**src/rtl/mips_dump_sequencer.sv**
```systemverilog
// MIPS dump sequencer: streams PC, register file and data memory
// to a UART TX FIFO, MSB first. Optional PC word: DUMP_PC_EN.
module mips_dump_sequencer #(
   parameter int NB_DATA   = 32,
   parameter int NB_BYTE   = 8,
   parameter int N_REGS    = 32,
   parameter int MEM_WORDS = 128
) (
   input  logic               i_clk,
   input  logic               i_reset,
   input  logic               i_start,
   input  logic               i_abort,
   input  logic               i_tx_full,
   input  logic [NB_DATA-1:0] i_reg_data,
   input  logic [NB_DATA-1:0] i_mem_data,
   input  logic [NB_DATA-1:0] i_pc,
   output logic               o_wr_uart,
   output logic [NB_BYTE-1:0] o_tx_data,
   output logic [4:0]         o_reg_addr,
   output logic [NB_DATA-1:0] o_mem_addr,
   output logic               o_busy,
   output logic               o_done
);

   typedef enum logic [2:0] {
      ST_IDLE,
      ST_PC,
      ST_REG,
      ST_MEM,
      ST_DONE
   } state_t;

   localparam logic [4:0] LP_REG_LAST =
      5'(N_REGS - 1);
   localparam logic [NB_DATA-1:0] LP_MEM_LAST =
      NB_DATA'(4 * (MEM_WORDS - 1));
   localparam logic [NB_DATA-1:0] LP_MEM_STEP =
      NB_DATA'(4);

   state_t             r_state;
   logic [1:0]         r_byte_cnt;
   logic [4:0]         r_reg_addr;
   logic [NB_DATA-1:0] r_mem_addr;

   state_t             w_next_state;
   logic [1:0]         w_next_cnt;
   logic [4:0]         w_next_reg;
   logic [NB_DATA-1:0] w_next_mem;
   logic               w_wr;
   logic               w_done;
   logic               w_last_byte;
   logic [NB_DATA-1:0] w_word;
   logic [NB_BYTE-1:0] w_byte;

`ifndef DUMP_PC_EN
   logic               w_unused_pc;
   assign w_unused_pc = ^i_pc;
`endif

   assign w_last_byte = (r_byte_cnt == 2'd3);

   // State, byte counter and address registers
   always_ff @(posedge i_clk or negedge i_reset) begin
      if (!i_reset) begin
         r_state    <= ST_IDLE;
         r_byte_cnt <= 2'd0;
         r_reg_addr <= 5'd0;
         r_mem_addr <= '0;
      end else begin
         r_state    <= w_next_state;
         r_byte_cnt <= w_next_cnt;
         r_reg_addr <= w_next_reg;
         r_mem_addr <= w_next_mem;
      end
   end

   // Next-state, sequencing and strobe logic
   always_comb begin
      w_next_state = r_state;
      w_next_cnt   = r_byte_cnt;
      w_next_reg   = r_reg_addr;
      w_next_mem   = r_mem_addr;
      w_wr         = 1'b0;
      w_done       = 1'b0;
      if (i_abort) begin
         w_next_state = ST_IDLE;
         w_next_cnt   = 2'd0;
         w_next_reg   = 5'd0;
         w_next_mem   = '0;
      end else begin
         unique case (r_state)
            ST_IDLE: begin
               w_next_cnt = 2'd0;
               if (i_start) begin
`ifdef DUMP_PC_EN
                  w_next_state = ST_PC;
`else
                  w_next_state = ST_REG;
`endif
               end
            end
            ST_PC: begin
               if (!i_tx_full) begin
                  w_wr       = 1'b1;
                  w_next_cnt = r_byte_cnt + 2'd1;
                  if (w_last_byte) begin
                     w_next_state = ST_REG;
                  end
               end
            end
            ST_REG: begin
               if (!i_tx_full) begin
                  w_wr       = 1'b1;
                  w_next_cnt = r_byte_cnt + 2'd1;
                  if (w_last_byte) begin
                     if (r_reg_addr == LP_REG_LAST) begin
                        w_next_state = ST_MEM;
                     end else begin
                        w_next_reg = r_reg_addr + 5'd1;
                     end
                  end
               end
            end
            ST_MEM: begin
               if (!i_tx_full) begin
                  w_wr       = 1'b1;
                  w_next_cnt = r_byte_cnt + 2'd1;
                  if (w_last_byte) begin
                     if (r_mem_addr == LP_MEM_LAST) begin
                        w_next_state = ST_DONE;
                     end else begin
                        w_next_mem = r_mem_addr + LP_MEM_STEP;
                     end
                  end
               end
            end
            ST_DONE: begin
               w_done       = 1'b1;
               w_next_state = ST_IDLE;
               w_next_cnt   = 2'd0;
               w_next_reg   = 5'd0;
               w_next_mem   = '0;
            end
            default: begin
               w_next_state = ST_IDLE;
               w_next_cnt   = 2'd0;
               w_next_reg   = 5'd0;
               w_next_mem   = '0;
            end
         endcase
      end
   end

   // Word source for the current state; zero when nothing is sent
   always_comb begin
      w_word = '0;
      unique case (r_state)
`ifdef DUMP_PC_EN
         ST_PC:   w_word = i_pc;
`endif
         ST_REG:  w_word = i_reg_data;
         ST_MEM:  w_word = i_mem_data;
         default: w_word = '0;
      endcase
   end

   // Byte lane select, MSB first
   always_comb begin
      w_byte = '0;
      unique case (r_byte_cnt)
         2'd0: w_byte = w_word[NB_DATA-1 -: NB_BYTE];
         2'd1: w_byte = w_word[NB_DATA-1-NB_BYTE -: NB_BYTE];
         2'd2: w_byte = w_word[NB_DATA-1-2*NB_BYTE -: NB_BYTE];
         2'd3: w_byte = w_word[NB_DATA-1-3*NB_BYTE -: NB_BYTE];
         default: w_byte = '0;
      endcase
   end

   assign o_wr_uart  = w_wr;
   assign o_tx_data  = w_byte;
   assign o_reg_addr = r_reg_addr;
   assign o_mem_addr = r_mem_addr;
   assign o_busy     = (r_state != ST_IDLE);
   assign o_done     = w_done;

endmodule
```
**config.mk**
```make
export PLATFORM = ihp-sg13g2
export DESIGN_NAME = mips_dump_sequencer
export DESIGN_NICKNAME = d
export VERILOG_FILES = /design/src/rtl/mips_dump_sequencer.sv
export SDC_FILE = /design/constraint.sdc
export NUM_CORES = 1
export LEC_CHECK = 0
export BUFFER_PORTS_ARGS = -buffer_cell sg13g2_buf_2
export CAP_MARGIN = 20
export CORE_ASPECT_RATIO = 1.75
export CORE_MARGIN = 20
export CORE_UTILIZATION = 53
export DETAILED_ROUTE_END_ITERATION = 10
export PLACE_DENSITY_LB_ADDON = 0.25
export SYNTH_ARGS = -nofsm -noshare
export SYNTH_HDL_FRONTEND = slang
export SYNTH_SLANG_ARGS = --single-unit
```
**constraint.sdc**
```tcl
create_clock -name i_clk -period 3.4 [get_ports i_clk]
set_clock_uncertainty 0.15 [all_clocks]
set_input_delay 0.68 -clock i_clk [delete_from_list [all_inputs] [get_ports i_clk]]
set_output_delay 0.68 -clock i_clk [all_outputs]
set_load 0.05 [all_outputs]
```
=== Word level (Yosys, flattened, before mapping) ===
Cells that the tools add are included.

* Reduce and logical (&&, ||, !) cells: 9
* Add/subtract/negate cells: 3
* Multiplexer cells: 31
* Equal/unequal tests: 23

{| class="wikitable"
|+ Operators by type and width
! operator !! number
|-
| $mux W32 || 4
|-
| $pmux W32 S2 || 2
|-
| $ne A3 B3 Y1 const B || 12
|-
| $add A32 B3 Y32 const B || 1
|-
| $eq A32 B9 Y1 const B || 1
|-
| $pmux W8 S4 || 1
|-
| $mux W3 || 10
|-
| $mux W5 || 4
|-
| $pmux W3 S4 || 1
|-
| $pmux W5 S2 || 1
|-
| $reduce_and A9 Y1 || 1
|-
| $reduce_or A3 Y1 || 3
|-
| $reduce_and A4 Y1 || 2
|-
| $eq A3 B2 Y1 const B || 2
|-
| $mux W2 || 3
|-
| $add A5 B1 Y5 const B || 1
|-
| $eq A5 B5 Y1 const B || 1
|-
| $mux W1 || 5
|-
| $eq A2 B2 Y1 const B || 2
|-
| $ne A2 B1 Y1 const B || 2
|-
| $eq A3 B1 Y1 const B || 1
|-
| $eq A3 B3 Y1 const B || 1
|-
| $logic_not A3 Y1 || 1
|-
| $reduce_bool A3 Y1 || 1
|-
| other kinds (3) || 3
|}

* Register bits: 42
* Output and inout port bits: 48
* Input bits: 101
* Logic and storage cells: 70

=== Depth between registers and ports, before layout ===
Gate-level depths: netlist (run 1).

* Depth after elaboration: 6
* Depth in mapped cells: 8
* Mapped depth without buffers: 5

=== Least setup slack after synthesis (run 1) ===
No wires, ideal clock.

* Kind: input to output
* Start point: input i_abort
* End point: output o_done
* Stages on the path: 1
* Arrival: 1.327 ns
* Required time: 2.570 ns
* Buffers on the path: 0
* Path slack: 1.243 ns
* Cells stage by stage: nor4_1

* Word-level cells in the longest chain between the ends: 1

{| class="wikitable"
|+ Ends and longest elaborated chain
! what !! RTL line !! RTL
|-
| start: declaration || 12 || <nowiki>input logic i_abort,</nowiki>
|-
| $mux W1 || 85 || <nowiki>if (i_abort) begin</nowiki>
|-
| end: declaration || 22 || <nowiki>output logic o_done</nowiki>
|}

Every way passes these cells.

=== Worst setup path after layout (run 1) ===
* Start point: register r_state[1]
* End point: output o_tx_data[6]

* Word-level cells in the longest chain between the ends: 3
* Elaborated cells on any way between the ends: 4
* Those cells by class: 2 x eq/ne; 2 x mux

{| class="wikitable"
|+ Ends and longest elaborated chain
! what !! RTL line !! RTL
|-
| start: declaration || 40 || <nowiki>state_t r_state;</nowiki>
|-
| start signal: assignment || 70 || <nowiki>r_state <= w_next_state;</nowiki>
|-
| $eq A3 B2 Y1 || 157 || <nowiki>unique case (r_state)</nowiki>
|-
| $pmux W32 S2 * || 157 ||
|-
| $pmux W8 S4 * || 170 || <nowiki>unique case (r_byte_cnt)</nowiki>
|-
| end: declaration || 18 || <nowiki>output logic [NB_BYTE-1:0] o_tx_data,</nowiki>
|}

Every way passes the cells marked *; elsewhere a longest branch is shown, timed or not.

==> results of run 1 <==
==> logic make-up after synthesis <==
| family | share of synthesized area |
|---|---|
| AO/OA/AOI/OAI | 0.188 |
| XOR/XNOR | 0.0201 |
| AND/OR/NAND/NOR | 0.306 |
| flip-flops | 0.387 |
| multiplexers | 0.0573 |
| buffers and inverters | 0.0405 |
| other | 0.00143 |
==> final cells by class <==
class | instances | area, um^2
tie cells | 2 | 14.5
inverters | 4 | 21.8
flip-flops and latches | 40 | 1960
clock buffers | 9 | 131
multi-input cells | 277 | 2890
fillers | 472 | 2890
repair buffers | 144 | 1250
==> power by group <==
part	switching [mW]	total [mW]	internal (mW)
clock	0.102	0.199	0.0970
sequential	0.0107	0.668	0.657
combinational	0.290	0.477	0.187
==> worst max-delay path by stage <==
stage                     slack, ps                         end  depth (start not counted)
after global routing            760                o_tx_data[7]                          7
final                           940                o_tx_data[6]                          7
after CTS                       910                o_tx_data[6]                          7
after floorplan                1240                      o_done                          1
after detailed placement       1120  o_mem_addr[27]$_DFFE_PN0P_                          8
after global placement         1170  o_mem_addr[28]$_DFFE_PN0P_                          8
==> metrics by stage <==
stage,total power [mW],util
6_report,1.34,0.684
5_1_grt,1.40,0.684
2_1_floorplan,1.02,-
4_1_cts,1.35,0.684
3_5_place_dp,1.15,0.670
3_3_place_gp,1.14,0.670
==> tightest hold or removal path: stages, from the launching register on <==
cell and delay (ps):
dfrbpq_1 190, inv_1 50, a21oi_1 60
==> sequential cells by signal, summed over array words and instances (netlist names) <==
name,cells
r_state,3
r_byte_cnt,2
o_mem_addr,30
o_reg_addr,5
==> placed cells by master (no fill, tap or decap) <==
cell type / instances
buf_2: 114
dfrbpq_1: 40
o21ai_1: 33
a21oi_1: 31
buf_1: 30
or3_1: 28
a22oi_1: 24
nor2_1: 23
nand3_1: 21
nand2_1: 17
nand2b_1: 16
mux2_1: 16
nand4_1: 14
nor4_1: 9
buf_4: 9
nor2b_1: 6
and2_1: 6
or2_1: 5
inv_1: 4
a221oi_1: 4
a21o_1: 4
and3_1: 4
xor2_1: 4
nor3_1: 3
and4_1: 3
xnor2_1: 3
nand3b_1: 2
tielo: 2
nor3_2: 1
==> layer usage <==
| layer | part of all wire | wire length, um | vias up |
|---|---|---|---|
| Metal1 | - | - | 1578 |
| Metal2 | 0.55 | 6770 | 1367 |
| Metal3 | 0.43 | 5340 | 70 |
| Metal4 | 0.022 | 267 | 2 |
| Metal5 | 0.00032 | 4 | - |
==> flow_summary.yaml, run 1 <==
yosys:
  yosys-top-cells-count: "dfrbpq_1, o21ai_1, a21oi_1"
  ys.flop_type: "dfrbpq_1"
  yosysTopAreaCell: "dfrbpq_1"
  avgSynthCellArea_um2: 14.6
  synth.top_cell.area_share: 0.387
  ys_types: 28
  yosysMostFrequentCell: "dfrbpq_1"
  ys_top_cells_by_area: "dfrbpq_1, or3_1, o21ai_1, mux2_1, a21oi_1"
  syn_inst: 347
  synth_sequential_area_ratio: 0.387
  ys_seq_elements: 40
  synth.cell_area_mm2: 0.00506
  yosys_warnings: 1
global_route:
  grt_pass1_wl_um: 19000
  grt_usage: 0.0882
  use_metal2: 0.240
  grt_pass1_vias: 2884
  overflow: 0
  busiest_layer: "Metal2"
  gr-usage-metal4: 0
  grt_start_max_net_pins: 9
  antenna_found_initial: 0
  grt_util_metal3: 0.125
floorplan:
  die_w_um: 114
  tapCellCount: 0
  fp.coreArea_mm2: 0.00916
  pin_count: 149
  start_util: 0.553
  die_area_mm2: 0.0193
  rows: 33
  die_h_um: 169
clocking:
  clock-sinks: 40
  clockBufferDepth: 2
  postCtsSetupBuffers: 0
  cts_tree: "done"
  cts_buffers: 9
  clk_pin_slew_worst_paths_ps: 50
  clk_latency_ps: 220
  ctsRootBufferMaster: "buf_4"
  h-tree-depth: 3
  holdBufCountCts: 0
  cts_resized: 0
setup_path:
  crit_chain: "nand2_1 -> nor2_1 -> buf_1 -> a221oi_1 -> a21o_1 -> a21oi_1 -> buf_2"
  path_delay_family: "simple AND/OR/NAND/NOR gates"
  ff2ff_setup_slack_ps: 1430
  slowest_delay_ps: 250
  crit_start: "r_state[1]$_DFFE_PN0P_"
  cp_slowest_cell: "nor2_1"
  critPathBufInv: 2
  rr_endpoint: "o_mem_addr[13]$_DFFE_PN0P_"
  r2r_cells: 7
  critPathLaunchType: "flop"
  end_kind: "output port"
  path_class: "reg -> out"
  required_ps: 2570
  r2r_start: "o_mem_addr[18]$_DFFE_PN0P_"
  crit_fanout: 8
  arrival_ps: 1630
placement:
  gp_congestion: 0.518
  dp_hpwl_um: 10400
  pre_cts_slack_ps: 1120
  io_buffers: 114
  dp.cells: 467
  place_area_mm2: 0.00614
route:
  ant_nets: 0
  viasPerCell: 6.34
  wl_per_cell_um: 26.0
  vias: 3017
  finalWirelength_um: 12400
  drtIter0Drc: 203
  drc_errors: 0
  dr.pass1.iters: 4
hold_path:
  hold_path_class: "reg -> reg"
  hold_path.startpoint: "o_reg_addr[4]$_DFFE_PN0P_"
  whs_path_depth: 2
  holdPathEnd: "o_reg_addr[4]$_DFFE_PN0P_"
sta:
  hold_violations: 0
  hold_slack_ps: 185
  setup_tns_ps: 0
  max_freq_mhz: 406
  max-slew-margin-rel: 0.829
  slew_violations: 0
  worstMarginPinSlew_ps: 428
  fin_ws_ps: 938
  final-setup-viol-count: 0
  grt_setup_unrepaired: "false"
  drv_fanout: 0
  period_share: 0.724
  period_needed_ps: 2460
layout:
  stdcell_area_mm2: 0.00627
  fin_cells: 476
  antenna_cells: 0
  drive_gt1_frac: 0.261
  nNetsFinal: 579
  area_growth_pct: 23.8
power:
  p_per_area_mw_per_mm2: 214
  p_leak_nw: 213
  peakVddDrop_mv: 2.43
flow_run:
  cap_viol_max_count: 0
status:
  status: "complete, no violations"
Note: power is estimated with default switching activity, not from simulation.
==> inputs of run 2 (changes only) <==
CORE_UTILIZATION = 49   (was 53)
clock period = 2.3 ns   (was 3.4 ns; I/O delays follow)
==> run 2 against run 1 <==
Compared with the run above: register-to-register slack got worse by 1000 ps; clock power increased by 49%; cell area increased by 0.81%; sequential power increased by 48%; critical path type unchanged; largest cell class unchanged.
==> flow_summary.yaml, run 2 (synthesis results as in run 1) <==
layout:
  final_common_cell: "buf_2"
  stdcell_area_mm2: 0.00632
  drive_gt1_frac: 0.259
  nNetsFinal: 585
  num-fill-cells: 531
  area_growth_pct: 24.8
  antenna_cells: 0
  layout_common_cells: "buf_2, dfrbpq_1, buf_1"
  largest_reg_flops: 30
sta:
  drv_fanout: 0
  max_freq_mhz: 487
  slew_violations: 0
  worstMarginPinSlew_ps: 392
  period_needed_ps: 2050
  hold_violations: 0
  fin_ws_ps: 248
  max-slew-margin-rel: 0.844
  period_share: 0.892
  final-setup-viol-count: 0
  setup_tns_ps: 0
  grt_setup_unrepaired: "false"
clocking:
  cts_resized: 0
  clk_pin_slew_worst_paths_ps: 40
  clock-sinks: 40
  cts_tree: "done"
  holdBufCountCts: 0
  h-tree-depth: 3
  ctsRootBufferMaster: "buf_4"
  cts_buffers: 9
  clockBufferDepth: 2
  clk_latency_ps: 230
  postCtsSetupBuffers: 0
global_route:
  overflow: 0
  grt_start_max_net_pins: 9
  grt_pass1_wl_um: 19700
  grt_usage: 0.0860
  grt_pass1_vias: 2960
  antenna_found_initial: 0
route:
  viasPerCell: 6.39
  vias: 3082
  dr.pass1.iters: 4
  wl_per_cell_um: 26.6
  drtIter0Drc: 196
  finalWirelength_um: 12800
  ant_nets: 0
  drc_errors: 0
hold_path:
  holdPathEnd: "o_reg_addr[4]$_DFFE_PN0P_"
  whs_path_depth: 2
  hold_path_class: "reg -> reg"
  hold_path.startpoint: "o_reg_addr[4]$_DFFE_PN0P_"
power:
  peakVddDrop_mv: 4.55
  p_per_area_mw_per_mm2: 318
  p_leak_nw: 249
placement:
  pre_cts_slack_ps: 456
  dp_hpwl_um: 10600
  io_buffers: 114
  gp_congestion: 0.605
  place_area_mm2: 0.00619
setup_path:
  crit_chain: "nand2_1 -> nor2_1 -> buf_1 -> a221oi_1 -> a21o_1 -> o21ai_1 -> buf_2"
  end_kind: "output port"
  cp_slowest_cell: "dfrbpq_1"
  r2r_cells: 7
  r2r_start: "o_mem_addr[26]$_DFFE_PN0P_"
  path_class: "reg -> out"
  critPathLaunchType: "flop"
  arrival_ps: 1440
  crit_fanout: 8
  rr_endpoint: "o_mem_addr[20]$_DFFE_PN0P_"
  slowest_delay_ps: 220
  ff2ff_setup_slack_ps: 420
  required_ps: 1690
floorplan:
  rows: 34
  tapCellCount: 0
  die_w_um: 117
  die_h_um: 174
  start_util: 0.516
  die_area_mm2: 0.0204
  fp.coreArea_mm2: 0.00981
  pin_count: 149
status:
  status: "complete, no violations"
flow_run:
  cap_viol_max_count: 0
==> run 2: stage by stage <==
| step | util | power (mW) | cells | hold WS (ps) |
|---|---|---|---|---|
| 4_1_cts | 0.644 | 2.01 | 482 | 183 |
| 3_5_place_dp | 0.631 | 1.72 | 473 | 170 |
| 5_1_grt | 0.644 | 2.09 | 482 | 203 |
| 2_1_floorplan | - | 1.51 | 348 | 273 |
| 6_report | 0.644 | 2.01 | 482 | 187 |
| 3_3_place_gp | 0.631 | 1.71 | 473 | 161 |
==> run 2: routing by layer <==
metal	share of wire	track usage	vias to the layer above	wire [um]
Metal3	0.42	0.120	45	5420
Metal5	0.00094	0	-	12
Metal2	0.56	0.239	1443	7120
Metal4	0.020	0	2	254
Metal1	-	-	1592	-
==> run 2: final cells by class <==
cell class	instances	area [um^2]	area share
multi-input cells	277	2890	0.458
flip-flops and latches	40	1960	0.310
clock buffers	9	131	0.0207
tie cells	2	14.5	0.00230
repair buffers	150	1300	0.206
inverters	4	21.8	0.00344
==> run 2: worst max path at each step <==
stage	from	end	slack [ps]
floorplan	r_state[1]$_DFFE_PN0P_	o_tx_data[4]	370
global route	r_state[0]$_DFFE_PN0P_	o_tx_data[7]	90
finish	r_state[0]$_DFFE_PN0P_	o_tx_data[4]	250
detailed placement	o_mem_addr[26]$_DFFE_PN0P_	o_mem_addr[20]$_DFFE_PN0P_	460
CTS	r_state[0]$_DFFE_PN0P_	o_tx_data[4]	230
global placement	o_mem_addr[24]$_DFFE_PN0P_	o_mem_addr[26]$_DFFE_PN0P_	470
==> run 2: report_power, final <==
part	total, mW	internal (mW)	switching [mW]
Clock	0.296	0.143	0.152
Sequential	0.989	0.971	0.0172
Combinational	0.723	0.287	0.436
==> run 2: worst max-delay path: cells and delay by family (launching register included) <==
family	cells	cell delay, ps
simple gates	2	290
compound gates	3	310
buf+inv	2	380
flops	1	220
==> inputs of run 3 (changes only) <==
CELL_PAD_IN_SITES_DETAIL_PLACEMENT = 1   (was unset)
CELL_PAD_IN_SITES_GLOBAL_PLACEMENT = 1   (was unset)
CORE_UTILIZATION = 36   (was 49)
==> run 3 against run 2 <==
Compared with the run above: critical path depth grew 1; largest cell class unchanged; die area grew 25%; cell area grew 1.4%; highest routed layer is now Metal4.
==> flow_summary.yaml, run 3 (synthesis results as in run 1) <==
global_route:
  busiest_layer: "Metal2"
  grt_usage: 0.0783
  grt_start_max_net_pins: 9
  antenna_found_initial: 0
  grt_util_metal3: 0.117
  gr-usage-metal4: 0.00223
  grt_pass1_vias: 3148
  grt_pass1_wl_um: 22500
  use_metal2: 0.207
  overflow: 0
power:
  p_leak_nw: 424
  combPwrFrac: 0.334
  seq_power_share: 0.454
  p_per_area_mw_per_mm2: 341
  power_frac_clock: 0.212
  sw_frac_of_total: 0.292
  cellInternalPower_mw: 1.55
  p_sw_mw: 0.639
  peakVddDrop_mv: 3.16
layout:
  largest_reg_flops: 30
  antenna_cells: 0
  num-fill-cells: 1000
  multi_input_area_mm2: 0.00289
  drive_gt1_frac: 0.261
  nNetsFinal: 586
  area_growth_pct: 26.6
  layout_common_cells: "buf_2, dfrbpq_1, buf_1"
  final_common_cell: "buf_2"
  post-route-util: 0.475
  regArea_mm2: 0.00196
status:
  status: "complete, no violations"
setup_path:
  path_delay_family: "buffers and inverters"
  slowest_delay_ps: 210
  ff2ff_setup_slack_ps: 520
  rr_endpoint: "o_mem_addr[27]$_DFFE_PN0P_"
  critPathBufInv: 3
  crit_chain: "buf_1 -> nand2_1 -> nor2_1 -> buf_1 -> a221oi_1 -> a21o_1 -> a21oi_1 -> buf_2"
  worst_path_most_repeated_cell: "buf_1"
  cp_slowest_cell: "buf_1"
  critPathLaunchType: "flop"
  r2r_start: "o_mem_addr[18]$_DFFE_PN0P_"
  end_kind: "output port"
  crit_fanout: 8
  path_class: "reg -> out"
  required_ps: 1690
  r2r_cells: 7
  arrival_ps: 1510
route:
  dr.pass1.iters: 4
  finalWirelength_um: 14300
  wl_metal2_um: 7480
  drc_errors: 0
  drtIter0Drc: 167
  viasPerCell: 6.40
  dr_wl_metal3_um: 6340
  vias: 3089
  route.metal4.wl_um: 517
  ant_nets: 0
  wl_per_cell_um: 29.7
clocking:
  ctsRootBufferMaster: "buf_8"
  clock-sinks: 40
  clockBufferDepth: 2
  h-tree-depth: 3
  cts_tree: "done"
  cts_buffers: 9
  cts_resized: 0
  postCtsSetupBuffers: 0
  clk_latency_ps: 170
  holdBufCountCts: 0
  clk_pin_slew_worst_paths_ps: 30
hold_path:
  whs_path_depth: 2
  hold_path.startpoint: "o_reg_addr[4]$_DFFE_PN0P_"
  holdPathEnd: "o_reg_addr[4]$_DFFE_PN0P_"
  hold_path_class: "reg -> reg"
floorplan:
  start_util: 0.375
  pin_count: 149
  die_w_um: 130
  tapCellCount: 0
  fp.coreArea_mm2: 0.0135
  die_area_mm2: 0.0255
  rows: 40
  die_h_um: 197
sta:
  period_needed_ps: 2120
  slew_violations: 0
  setup_tns_ps: 0
  period_share: 0.921
  hold_violations: 0
  drv_fanout: 0
  max-slew-margin-rel: 0.860
  final-setup-viol-count: 0
  max_freq_mhz: 472
  grt_setup_unrepaired: "false"
  worstMarginPinSlew_ps: 352
placement:
  gp_congestion: 0.638
  dp_hpwl_um: 12100
  io_buffers: 114
flow_run:
  cap_viol_max_count: 0
==> run 3: tightest hold or removal path, delay by kind of cell (launching register included) <==
family / cells / cell delay [ps]
DFF: 1 / 190
buffers and inverters: 1 / 50
AOI/OAI and AO/OA: 1 / 50
==> run 3: how the worst max path moves through the flow <==
stage | to | cells after the start | from | slack [ps]
detailed placement | o_tx_data[6] | 8 | r_state[1]$_DFFE_PN0P_ | 370
global placement | o_tx_data[7] | 8 | r_state[1]$_DFFE_PN0P_ | 410
global route | o_tx_data[4] | 9 | r_state[1]$_DFFE_PN0P_ | 20
floorplan | o_tx_data[4] | 7 | r_state[1]$_DFFE_PN0P_ | 370
CTS | o_tx_data[6] | 8 | r_state[1]$_DFFE_PN0P_ | 170
finish | o_tx_data[6] | 8 | r_state[1]$_DFFE_PN0P_ | 180
==> run 3: metal layers <==
metal | share of wire | vias to the layer above
Metal5 | 0 | -
Metal4 | 0.036 | 0
Metal3 | 0.44 | 71
Metal2 | 0.52 | 1425
Metal1 | - | 1593
==> run 3: cell type report <==
cell class | count | area share
Timing Repair Buffer | 151 | 0.205
Multi-Input combinational cell | 277 | 0.451
Inverter | 4 | 0.00340
Clock buffer | 9 | 0.0331
Tie cell | 2 | 0.00226
Sequential cell | 40 | 0.306
==> run 3: stage by stage <==
stage          setup slack (ps)  power [mW]  hold WS [ps]  std cells  area, um^2
5_1_grt                    19.9        2.29           204        483        6410
3_5_place_dp                367        1.73           176        474        6200
3_3_place_gp                410        1.72           169        474        6200
2_1_floorplan               366        1.51           273        348        5070
6_report                    182        2.19           181        483        6410
4_1_cts                     171        2.20           186        483        6410
==> run 3: power groups by stage <==
stage | Sequential (mW) | Combinational [mW] | Clock, mW
3_3_place_gp | 1.00 | 0.720 | 0
3_5_place_dp | 1.00 | 0.732 | 0
6_report | 0.993 | 0.731 | 0.463
2_1_floorplan | 0.986 | 0.520 | 0
5_1_grt | 0.996 | 0.792 | 0.498
4_1_cts | 0.993 | 0.735 | 0.474
